### src/rtl/ram_seq_ctrl.sv
// Record/playback sequencer for a 32x4 single-port block RAM.
// Two debounced buttons select IDLE/RECORD/PLAY and step through RAM entries.
module ram_seq_ctrl #(
  parameter int unsigned CMAX = 1249999,
  parameter int unsigned PDIV = 50,
  parameter int unsigned AW   = 5,
  parameter int unsigned DW   = 4
) (
  input  logic          clk,
  input  logic          rst,
  input  logic          btn_mode,
  input  logic          btn_step,
  input  logic [DW-1:0] din,
  output logic [AW-1:0] ram_addr,
  output logic [DW-1:0] ram_din,
  output logic          ram_wea,
  input  logic [DW-1:0] ram_dout,
  output logic [DW-1:0] dout,
  output logic [1:0]    mode,
  output logic [AW:0]   count,
  output logic          full
);

  localparam int unsigned CW = (CMAX > 0) ? $clog2(CMAX + 1) : 1;
  localparam int unsigned PW = (PDIV > 1) ? $clog2(PDIV) : 1;
  localparam logic [CW-1:0] CLast = CW'(CMAX);
  localparam logic [PW-1:0] PLast = PW'(PDIV - 1);
  localparam logic [AW:0]   Depth = {1'b1, {AW{1'b0}}};

  typedef enum logic [1:0] {
    StIdle   = 2'b00,
    StRecord = 2'b01,
    StPlay   = 2'b10
  } state_e;

  logic [CW-1:0] div_q;
  logic          tick, tick_d1_q;
  logic          mcur_q, mprev_q, scur_q, sprev_q;
  logic          mode_pls, step_pls;

  state_e        state_q, state_d;
  logic [AW:0]   count_q, count_d;
  logic [AW-1:0] rd_ptr_q, rd_ptr_d;
  logic [PW-1:0] pcnt_q, pcnt_d;
  logic [AW-1:0] ram_addr_q, ram_addr_d;
  logic [DW-1:0] ram_din_q, ram_din_d;
  logic          ram_wea_q, ram_wea_d;
  logic [DW-1:0] dout_q, dout_d;
  logic          adv, last;

  assign tick = (div_q == CLast);

  always_ff @(posedge clk) begin
    if (rst) begin
      div_q     <= '0;
      tick_d1_q <= 1'b0;
      mcur_q    <= 1'b0;
      mprev_q   <= 1'b0;
      scur_q    <= 1'b0;
      sprev_q   <= 1'b0;
    end else begin
      div_q     <= tick ? '0 : div_q + 1'b1;
      tick_d1_q <= tick;
      if (tick) begin
        mcur_q  <= btn_mode;
        mprev_q <= mcur_q;
        scur_q  <= btn_step;
        sprev_q <= scur_q;
      end
    end
  end

  // A mode press always wins over a coincident step press.
  assign mode_pls = tick_d1_q & mcur_q & ~mprev_q;
  assign step_pls = tick_d1_q & scur_q & ~sprev_q & ~mode_pls;
  assign full     = (count_q == Depth);
  assign last     = ({1'b0, rd_ptr_q} == (count_q - 1'b1));

  always_comb begin
    state_d    = state_q;
    count_d    = count_q;
    rd_ptr_d   = rd_ptr_q;
    pcnt_d     = pcnt_q;
    ram_addr_d = ram_addr_q;
    ram_din_d  = ram_din_q;
    ram_wea_d  = 1'b0;
    dout_d     = dout_q;
    adv        = 1'b0;

    // The write cycle retires here, even if the mode changes in the same cycle.
    if (ram_wea_q && !full) count_d = count_q + 1'b1;

    unique case (state_q)
      StIdle: begin
        ram_addr_d = '0;
        if (mode_pls) begin
          state_d = StRecord;
          count_d = '0;
        end
      end
      StRecord: begin
        if (mode_pls) begin
          ram_addr_d = '0;
          if (count_q != '0 || ram_wea_q) begin
            state_d  = StPlay;
            rd_ptr_d = '0;
            pcnt_d   = '0;
          end else begin
            state_d = StIdle;
          end
        end else if (step_pls && !full) begin
          ram_wea_d  = 1'b1;
          ram_addr_d = count_q[AW-1:0];
          ram_din_d  = din;
        end
      end
      StPlay: begin
        dout_d     = ram_dout;
        ram_addr_d = rd_ptr_q;
        if (tick) begin
          if (pcnt_q == PLast) begin
            pcnt_d = '0;
            adv    = 1'b1;
          end else begin
            pcnt_d = pcnt_q + 1'b1;
          end
        end
        if (step_pls) adv = 1'b1;
        if (adv) rd_ptr_d = last ? '0 : rd_ptr_q + 1'b1;
        if (mode_pls) begin
          state_d    = StIdle;
          ram_addr_d = '0;
        end
      end
      default: state_d = StIdle;
    endcase
  end

  always_ff @(posedge clk) begin
    if (rst) begin
      state_q    <= StIdle;
      count_q    <= '0;
      rd_ptr_q   <= '0;
      pcnt_q     <= '0;
      ram_addr_q <= '0;
      ram_din_q  <= '0;
      ram_wea_q  <= 1'b0;
      dout_q     <= '0;
    end else begin
      state_q    <= state_d;
      count_q    <= count_d;
      rd_ptr_q   <= rd_ptr_d;
      pcnt_q     <= pcnt_d;
      ram_addr_q <= ram_addr_d;
      ram_din_q  <= ram_din_d;
      ram_wea_q  <= ram_wea_d;
      dout_q     <= dout_d;
    end
  end

  assign ram_addr = ram_addr_q;
  assign ram_din  = ram_din_q;
  assign ram_wea  = ram_wea_q;
  assign dout     = dout_q;
  assign mode     = state_q;
  assign count    = count_q;

endmodule

### config.mk
export PLATFORM = asap7
export DESIGN_NAME = ram_seq_ctrl
export DESIGN_NICKNAME = d
export VERILOG_FILES = /design/src/rtl/ram_seq_ctrl.sv
export SDC_FILE = /design/constraint.sdc
export NUM_CORES = 1
export LEC_CHECK = 0
export BUFFER_PORTS_ARGS = -buffer_cell BUFx2_ASAP7_75t_R
export CORE_MARGIN = 1
export CORE_UTILIZATION = 63
export CORNER = TC
export DETAILED_ROUTE_END_ITERATION = 12
export PLACE_DENSITY = 0.86
export SETUP_SLACK_MARGIN = 5.0
export SLEW_MARGIN = 40
export SYNTH_ARGS = -nofsm -noshare
export SYNTH_HDL_FRONTEND = slang
export SYNTH_SLANG_ARGS = --single-unit
### constraint.sdc
# times in ps, capacitances in fF
create_clock -name clk -period 980 [get_ports clk]
set_input_delay 196 -clock clk [delete_from_list [all_inputs] [get_ports clk]]
set_output_delay 196 -clock clk [all_outputs]
set_load 2 [all_outputs]
After elaboration in Yosys (flattened, before gate mapping)
Cells that the tools add are included.
- output and inout bits: 23
- flip-flop bits (word level): 59
- equality and inequality tests: 13
- muxes and demuxes: 27
- add/sub/neg operators: 5
- bitwise operators: 9
- reductions and logical operators: 15
- operator list (operator ; count):
    6-bit 2-to-1 mux ; 7
    5-bit 2-to-1 mux ; 7
    21-bit by 1-bit adder with 21-bit output, second input constant ; 1
    21-bit == test, second input constant ; 1
    5-bit one-hot mux with 3 select lines ; 1
    6-bit by 1-bit adder with 6-bit output, second input constant ; 2
    6-bit == test, second input constant ; 2
    2-bit != test, second input constant ; 6
    6-bit one-hot mux with 2 select lines ; 1
    5-bit one-hot mux with 2 select lines ; 1
    2-bit 2-to-1 mux ; 4
    4-bit AND reduction ; 2
    5-bit by 6-bit == test with 1-bit output ; 1
    2-bit one-hot mux with 3 select lines ; 1
    3-bit AND reduction ; 2
    6-bit nonzero test ; 1
    6-bit by 1-bit subtractor with 6-bit output, second input constant ; 1
    5-bit by 1-bit adder with 5-bit output, second input constant ; 1
    1-bit AND ; 5
    1-bit 2-to-1 mux ; 5
    1-bit NOT ; 4
    3-bit != test, second input constant ; 1
    3-bit nonzero test ; 1
    3-bit OR reduction ; 1
    9 further kinds ; 10

Logic depth before layout (Yosys ltp)
Gate-level depths: netlist of the first run.
- depth after elaboration: 8
- gate-level depth with buffers: 8
- depth with buffers taken out: 6

Worst setup path after synthesis of the first run
Ideal clock, no wire load.
- path type: input -> register
- start: in rst
- end: reg div_q[14]
- arrival: 345.0 ps
- path buffers: 2
- stages on the path: 5
- path slack: 614.7 ps
- cell sequence: BUFx2 > INVx1 > AND2x2 > BUFx2 > AND3x1
- longest elaborated chain between the ends: 1
- RTL lines (element ; RTL line ; source):
    start, declared ; 10 ; input logic rst,
    2-bit OR reduction (no line) ; -- ;
    end signal, assigned ; 62 ; div_q <= tick ? '0 : div_q + 1'b1;
    end, declared ; 36 ; logic [CW-1:0] div_q;
No other way between the ends.
A chain may end at the register's enable or synchronous reset.

Worst setup path in the final report of the first run
- start: reg count_q[2], in the netlist count[2]
- end: out full
- longest elaborated chain between the ends: 1
- RTL lines (element ; RTL line ; source):
    start, declared ; 42 ; logic [AW:0] count_q, count_d;
    start signal, assigned ; 151 ; count_q <= count_d;
    6-bit == test ; 76 ; assign full = (count_q == Depth);
    end, declared ; 21 ; output logic full
No other way between the ends.

==> results.cfg, run 1 <==
[critical_path]
r2r_cells = 6
critPathCaptureType = output port
reg2reg_slack_ps = 599
slowest_stage = DFFHQNx1
cp_max_fo = 8
worstPathRequired_ps = 784
worst-path-buf-inv = 2
cpLargestDelayFamily = flip-flops
r2r-end = div_q[18]$_SDFF_PP0_
worst_setup_path_start_kind = register
worst_path_largest_cell_delay_ps = 88
worstSetupPathType = reg -> out
arrival_ps = 267
r2r_start = div_q[0]$_SDFF_PP0_
cp_cell_sequence = AND4x1 > NAND3x1 > INVx1 > BUFx2

[run]
maxCapViolCount = 0

[synth]
ys_warn_count = 1
ys_types = 26
ys_ff_latch = 59
seq_area_frac_synth_pct = 40.8
synth.avg_cell_area_um2 = 0.131
syn_inst = 323
synth_fp_nets = 335
netlist_area_um2 = 42.2

[finish]
final_common_cell = DFFHQNx1
diodes = 0
mostFrequentLayoutCells = DFFHQNx1, BUFx2, INVx1
area_growth_pct = 13.4
final_nets = 367
drive_above_1_share_pct = 33.9

[pwr]
p_int_mw = 0.116
clkPwrFrac_pct = 49.4
pwr-share-seq_pct = 48.7
p_leak_nw = 47.4
netSwitchingFraction_pct = 20.7
p_sw_mw = 0.0304
ir_drop_v = 0.000830
total_power_mw = 0.147
cellPowerDensity_nw_per_um2 = 3070
share_comb_of_total_power_pct = 1.9

[clocking]
cts_setup_buffers = 0
htree_levels = 3
cts_resized = 0
cts_buffer_depth = 2
clk_latency_ps = 63
cts_hold_buf = 0
cts_root_buffer = BUFx2
cts_num_sinks = 59
cts.reportedPaths.clkPinSlew_ps = 34
cts_buffers = 9
cts_tree = done

[sta]
setup_viol = 0
whs_ps = 64.5
fin_crit_ps = 463
tightest_slew_ps = 138
skew_ps = 5.94
slew_headroom_pct = 56.8
hold_violations = 0
rsz0062_at_grt = no
slew_viol_final = 0
fmaxAchievable_mhz = 2160
setup_tns_ps = 0
period_share_pct = 47.3

[detailed_routing]
wl_per_cell_um = 1.64
drt_first_pass_iters = 3
drt-initial-drc-count = 57
via_per_inst = 6.87
ant_nets = 0
vias = 2887
wl_um = 687
drt_drc_violations_left = 0

[global_route]
overflow = 0
grt_pass1_vias = 2651
grt_usage_pct = 8.67
grt_max_degree = 26
grt_first_pass_wirelength_um = 1140

[min_path]
hold_depth = 2
hp-class = reg -> reg
hold_path_end = div_q[17]$_SDFF_PP0_
hold_start = div_q[17]$_SDFF_PP0_

[status]
status = finished clean

[die]
die_h_um = 10.2
fp.dieW_um = 10.2
start_util_pct = 63.9
ios = 35
coreArea_um2 = 66.0
placementRows = 30
die-area_um2 = 104

[placement]
port_buffers = 34
gp_congestion = 0.518
dp_hpwl_um = 514
==> through the flow <==
step | instances | util, % | cell area (µm²) | worst slack [ps]
finish | 420 | 72.4 | 47.8 | 517
global route | 420 | 72.4 | 47.8 | 504
detailed placement | 404 | 68.8 | 45.5 | 563
CTS | 420 | 72.4 | 47.8 | 517
floorplan | 323 | - | 42.2 | 615
global placement | 404 | 68.8 | 45.5 | 565
==> per-layer routing <==
metal | vias up | global-route usage (%) | wire length (µm) | part of all wire [%]
M1 | 1184 | - | - | -
M2 | 1536 | 20.7 | 295 | 43
M3 | 140 | 15.5 | 308 | 45
M4 | 27 | 2.86 | 62 | 9.0
M5 | 0 | 3.74 | 21 | 3.1
M6 | 0 | 0 | 0 | 0
M7 | - | 0 | 0 | 0
==> registers in the layout, indices dropped and copies added, names as in the netlist <==
register	cells
ram_din	4
ram_addr	5
count	6
mcur_q	1
ram_wea	1
scur_q	1
div_q	21
sprev_q	1
rd_ptr_q	5
pcnt_q	6
mode	2
mprev_q	1
dout	4
tick_d1_q	1
==> worst max path at each step <==
stage                     cells past startpoint                   end                 from  slack, ps
final                                         4                  full  count[2]$_SDFF_PP0_        517
after global routing                          4                  full  count[2]$_SDFF_PP0_        504
after CTS                                     4                  full  count[2]$_SDFF_PP0_        517
after detailed placement                      4  div_q[14]$_SDFF_PP0_                  rst        563
after global placement                        4  div_q[12]$_SDFF_PP0_                  rst        565
after floorplan                               5  div_q[14]$_SDFF_PP0_                  rst        615
==> power groups by stage <==
stage	clock, mW	sequential, mW	combinational, mW
5_1_grt	0.0747	0.0715	0.00302
4_1_cts	0.0726	0.0715	0.00286
3_5_place_dp	0	0.0747	0.00285
3_3_place_gp	0	0.0747	0.00282
2_1_floorplan	0	0.0746	0.00206
6_report	0.0726	0.0715	0.00286
==> cells in the mapped netlist <==
cell type,count,area [µm²]
XOR2x2,6,0.962
AOI221x1,1,0.204
AO31x2,1,0.233
OA21x2,3,0.306
AO21x1,11,0.962
OAI21x1,12,1.40
OA211x2,22,2.57
AND3x1,25,2.19
XNOR2x1,1,0.175
AOI21x1,5,0.583
AND5x1,4,0.467
OR3x1,21,1.84
OR4x1,8,0.816
XNOR2x2,10,1.60
OAI22x1,5,0.729
OR2x2,14,1.22
NOR2x1,4,0.350
AND4x1,7,0.714
NAND3x1,1,0.160
NAND2x1,31,2.71
BUFx2,13,0.948
DFFHQNx1,59,17.2
AND2x2,16,1.40
OR5x1,6,0.700
INVx1,36,1.57
NOR3x1,1,0.160
==> cell families after synthesis <==
group	count (synthesis)	synth area share, %
flops	59	40.8
buf+inv	49	5.98
simple gates	138	30.2
compound gates	60	16.6
xor+xnor	17	6.50
==> tightest hold or removal path: stages, from the launching register on <==
cell      delay [ps]
DFFHQNx1          57
OAI21x1           10
AND3x1            17
==> cell type report <==
type	count	area, µm²
repair buffers	34	2.48
clock inverters	2	0.175
well taps	60	1.75
fillers	347	18.2
flip-flops and latches	59	17.2
clock buffers	14	2.20
multi-input cells	215	22.5
inverters	36	1.57
(Power assumes the default switching activity.)
==> run 2, diff against run 1 <==
--- a/config.mk
+++ b/config.mk
@@ -7,10 +7,10 @@
 export LEC_CHECK = 0
 export BUFFER_PORTS_ARGS = -buffer_cell BUFx2_ASAP7_75t_R
 export CORE_MARGIN = 1
-export CORE_UTILIZATION = 63
+export CORE_UTILIZATION = 59
 export CORNER = TC
 export DETAILED_ROUTE_END_ITERATION = 12
-export PLACE_DENSITY = 0.86
+export PLACE_DENSITY = 0.82
 export SETUP_SLACK_MARGIN = 5.0
 export SLEW_MARGIN = 40
 export SYNTH_ARGS = -nofsm -noshare
==> constraint.sdc (replaced) <==
# times in ps, capacitances in fF
create_clock -name clk -period 470 [get_ports clk]
set_input_delay 94 -clock clk [delete_from_list [all_inputs] [get_ports clk]]
set_output_delay 94 -clock clk [all_outputs]
set_load 2 [all_outputs]
==> run 2 against run 1 <==
Against the previous run: combinational power increased by 110%; cell count increased by 0.48%; design area shrank 1.9%; total power is 70% higher; core utilization shrank 5.9 points; sequential share of layout area increased by 0.70 points; flip-flop and latch count did not move; global-route usage down 0.66 points; sequential power rose by 110%; clock-buffer cell count down 3; critical path type is now reg -> reg; critical endpoint is now div_q[18]$_SDFF_PP0_.
==> results.cfg, run 2 (same netlist as run 1, synthesis figures left out) <==
[status]
status = finished clean

[die]
placementRows = 31
die-area_um2 = 109
coreArea_um2 = 70.5
start_util_pct = 59.8
fp.dieW_um = 10.5
die_h_um = 10.5
ios = 35

[clocking]
htree_levels = 3
cts_hold_buf = 0
cts_buffers = 9
cts_resized = 0
clk_latency_ps = 64
cts_setup_buffers = 0
cts.reportedPaths.clkPinSlew_ps = 33
cts_buffer_depth = 2
cts_num_sinks = 59
cts_tree = done
cts_root_buffer = BUFx2

[detailed_routing]
wl_m3_um = 306
ant_nets = 0
drt_first_pass_iters = 4
drt-initial-drc-count = 83
m2Wirelength_um = 300
vias = 2874
wl_m4_um = 60
drt_drc_violations_left = 0
wl_um = 682
wl_per_cell_um = 1.62
via_per_inst = 6.81

[sta]
setup_viol = 0
rsz0062_at_grt = no
fin_crit_ps = 378
fmaxAchievable_mhz = 2640
slew_headroom_pct = 56.6
period_share_pct = 80.4
slew_viol_final = 0
hold_violations = 0
tightest_slew_ps = 139
setup_tns_ps = 0
skew_ps = 6.55

[critical_path]
worstSetupPathType = reg -> reg
cp_max_fo = 6
critPathCaptureType = register
worstPathRequired_ps = 520
worst_setup_path_start_kind = register
arrival_ps = 428

[pwr]
p_leak_nw = 45.7
ir_drop_v = 0.00138
total_power_mw = 0.250
cellPowerDensity_nw_per_um2 = 5340

[run]
maxCapViolCount = 0

[global_route]
grt_first_pass_wirelength_um = 1150
grt_max_degree = 26
overflow = 0
grt_usage_pct = 8.00
grt_pass1_vias = 2549

[finish]
area_growth_pct = 11.2
regMostFlops = div_q
diodes = 0
final_common_cell = DFFHQNx1
mostFrequentLayoutCells = DFFHQNx1, BUFx2, INVx1
final_nets = 367
finalInstanceArea_um2 = 46.9
drive_above_1_share_pct = 33.9
largest_register_ffs = 21

[placement]
placed_cell_area_um2 = 45.5
dp_hpwl_um = 509
gp_congestion = 0.547
port_buffers = 34

[min_path]
hp-class = in -> reg
## run 2: cell types whose count changed in the layout (fill, tap and decap cells not counted)
cell | before | now
INVx5 | 1 | 2
INVx3 | 1 | 3
BUFx10 | 0 | 1
BUFx4f | 2 | 1
BUFx24 | 3 | 0
## run 2: layer usage
layer  GRT usage, %  vias up  part of all wire [%]
M1                -     1184                     -
M2             19.8     1547                    44
M3             14.0      122                    45
M4             2.79       21                   8.8
M5             2.83        0                   2.2
M6                0        0                     0
M7                0        -                     0
## run 2: area by class of cell
class / count / area [µm²]
Fill cell: 374 / 23.6
Multi-Input combinational cell: 215 / 22.5
Inverter: 36 / 1.57
Clock buffer: 11 / 0.977
Clock inverter: 5 / 0.423
Timing Repair Buffer: 34 / 2.48
Sequential cell: 59 / 17.2
Tap cell: 62 / 1.81
## run 2: critical path, stage by stage (launching register included)
cell	delay, ps
DFFHQNx1	76
OR5x1	62
OR5x1	69
OR4x1	56
OR3x1	44
XOR2x2	38
AND2x2	19
## run 2: path summary, 6_finish.rpt
path | start | depth (start not counted) | slack [ps] | endpoint
max | div_q[0]$_SDFF_PP0_ | 6 | 92 | div_q[18]$_SDFF_PP0_
min | rst | 2 | 49 | pcnt_q[5]$_SDFFE_PP0P_
max reg2reg | div_q[0]$_SDFF_PP0_ | 6 | 92 | div_q[18]$_SDFF_PP0_
min reg2reg | div_q[16]$_SDFF_PP0_ | 2 | 65 | div_q[17]$_SDFF_PP0_
## run 2: metrics by stage
stage          setup WS, ps  cells  hold slack (ps)  utilization, %
3_3_place_gp            101    406             65.7            64.6
4_1_cts                93.8    422             49.1            66.5
3_5_place_dp           97.4    406             66.0            64.6
6_report               91.9    422             49.0            66.5
5_1_grt                81.8    422             45.8            66.5
2_1_floorplan           115    323             63.2               -
## run 2: power breakdown
part	total (mW)	switching (mW)	internal (mW)	leakage [nW]
Combinational	0.00604	0.00322	0.00279	31.3
Clock	0.0953	0.0582	0.0371	1.54
Sequential	0.149	0.000972	0.148	12.9
Total	0.250	0.0624	0.188	45.7
==> run 3, diff against run 2 <==
--- a/config.mk
+++ b/config.mk
@@ -7,10 +7,10 @@
 export LEC_CHECK = 0
 export BUFFER_PORTS_ARGS = -buffer_cell BUFx2_ASAP7_75t_R
 export CORE_MARGIN = 1
-export CORE_UTILIZATION = 59
+export CORE_UTILIZATION = 53
 export CORNER = TC
 export DETAILED_ROUTE_END_ITERATION = 12
-export PLACE_DENSITY = 0.82
+export PLACE_DENSITY = 0.78
 export SETUP_SLACK_MARGIN = 5.0
 export SLEW_MARGIN = 40
 export SYNTH_ARGS = -nofsm -noshare
==> constraint.sdc (replaced) <==
# times in ps, capacitances in fF
create_clock -name clk -period 337 [get_ports clk]
set_input_delay 67.4 -clock clk [delete_from_list [all_inputs] [get_ports clk]]
set_output_delay 67.4 -clock clk [all_outputs]
set_load 2 [all_outputs]
==> run 3 against run 2 <==
Against the previous run: sequential power increased by 39%; via count is 3.5% higher; non-clock buffer count grew 24; critical path type unchanged; critical endpoint unchanged.
==> results.cfg, run 3 (same netlist as run 1, synthesis figures left out) <==
[die]
start_util_pct = 55.1
fp.dieW_um = 10.9
die_h_um = 10.9
ios = 35
coreArea_um2 = 76.5
die-area_um2 = 119
placementRows = 32

[clocking]
cts.reportedPaths.clkPinSlew_ps = 37
cts_tree = done
cts_hold_buf = 0
cts_buffers = 9
clk_latency_ps = 64
cts_resized = 0
cts_root_buffer = BUFx2
cts_buffer_depth = 2
htree_levels = 3
cts_num_sinks = 59

[global_route]
busiest_layer = M2
use_m4_pct = 2.46
grt_max_degree = 19
m2_usage_pct = 18.9
use_m3_pct = 13.9
grt_first_pass_wirelength_um = 1220
grt_usage_pct = 7.64
grt_pass1_vias = 2797
overflow = 0

[sta]
setup_viol = 0
fin_crit_ps = 325
hold_violations = 0
period_share_pct = 96.6
tightest_slew_ps = 87.6
slew_headroom_pct = 72.6
skew_ps = 7.53
slew_viol_final = 0
fmaxAchievable_mhz = 3070
rsz0062_at_grt = no

[critical_path]
worstPathRequired_ps = 386
crit_start = div_q[2]$_SDFF_PP0_
r2r_start = div_q[2]$_SDFF_PP0_
critPathCaptureType = register
cp_max_fo = 5
r2r_cells = 6
worstSetupPathType = reg -> reg
worst_setup_path_start_kind = register
arrival_ps = 374
r2r-end = div_q[18]$_SDFF_PP0_
reg2reg_slack_ps = 12

[pwr]
pwr-share-seq_pct = 47.0
share_comb_of_total_power_pct = 2.4
p_leak_nw = 52.4
total_power_mw = 0.441
netSwitchingFraction_pct = 20.3
p_sw_mw = 0.0892
cellPowerDensity_nw_per_um2 = 8780
clkPwrFrac_pct = 50.6
ir_drop_v = 0.00363
p_int_mw = 0.351

[min_path]
hold_path_end = mode[1]$_SDFFE_PP0P_
hold_depth = 2
hp-class = in -> reg
hold_start = rst

[finish]
largest_register_ffs = 21
nFillCells = 395
area_growth_pct = 19.0
diodes = 0
final_nets = 391
drive_above_1_share_pct = 38.0
finalNonFillerCells = 448
final_common_cell = DFFHQNx1
mostFrequentLayoutCells = DFFHQNx1, BUFx2, INVx1
regMostFlops = div_q

[detailed_routing]
via_per_inst = 6.64
wl_um = 718
vias = 2975
drt_drc_violations_left = 0
ant_nets = 0
drt-initial-drc-count = 124
drt_first_pass_iters = 3
wl_per_cell_um = 1.60

[placement]
port_buffers = 34
dp_hpwl_um = 547
gp_congestion = 0.564
post-place-cells = 429

[status]
status = finished clean

[run]
maxCapViolCount = 0
==> run 3: cell types whose count changed in the layout (fill, tap and decap cells not counted) <==
cell / before / now
BUFx3: 0 / 24
BUFx4f: 1 / 2
INVx3: 3 / 0
INVx6: 0 / 1
INVx5: 2 / 0
BUFx24: 0 / 3
==> run 3: how the worst max path moves through the flow <==
stage,slack [ps],cells past startpoint,endpoint
6_report,12,6,div_q[18]$_SDFF_PP0_
5_1_grt,5,6,div_q[18]$_SDFF_PP0_
4_1_cts,7,6,div_q[18]$_SDFF_PP0_
3_5_place_dp,10,6,div_q[18]$_SDFF_PP0_
2_1_floorplan,-15,6,div_q[18]$_SDFF_PP0_
3_3_place_gp,10,6,div_q[18]$_SDFF_PP0_
==> run 3: cell type report <==
class,count,area (µm²),share of cell area [%]
timing repair buffer,58,4.58,9.12
inverter,36,1.57,3.14
sequential,59,17.2,34.3
multi-input combinational,215,22.5,44.7
clock inverter,1,0.117,0.232
clock buffer,15,2.41,4.79
tap,64,1.87,3.72
==> run 3: routing by layer <==
layer,wire (µm),up-vias
M1,-,1232
M2,320,1591
M3,326,130
M4,56,22
M5,15,0
M6,0,0
M7,0,-
==> run 3: critical path, stage by stage (launching register included) <==
cell	delay [ps]
DFFHQNx1	63
OR5x1	54
OR5x1	45
OR4x1	49
OR3x1	43
XOR2x2	36
AND2x2	19
==> run 3: stage by stage <==
stage	setup WS (ps)	area [µm²]	hold slack, ps	TNS (ps)	utilization [%]
floorplan	-15.1	42.2	63.2	-35.1	-
global placement	9.79	47.4	65.7	0	62.0
detailed placement	10.4	47.4	67.5	0	62.0
CTS	7.39	49.9	23.1	0	65.3
global route	4.95	50.2	21.4	0	65.6
finish	11.5	50.2	24.7	0	65.6
==> run 3: power by group through the flow <==
stage	logic, mW	clock network, mW	registers, mW
5_1_grt	0.0112	0.230	0.207
3_5_place_dp	0.0102	0	0.216
2_1_floorplan	0.00594	0	0.217
3_3_place_gp	0.0102	0	0.216
4_1_cts	0.0103	0.223	0.207
6_report	0.0106	0.223	0.207
==> run 3: repair_timing <==
item                       in CTS  in global routing
setup buffers                   0                  3
pin swaps                       1                  1
setup endpoints to repair       1                  5
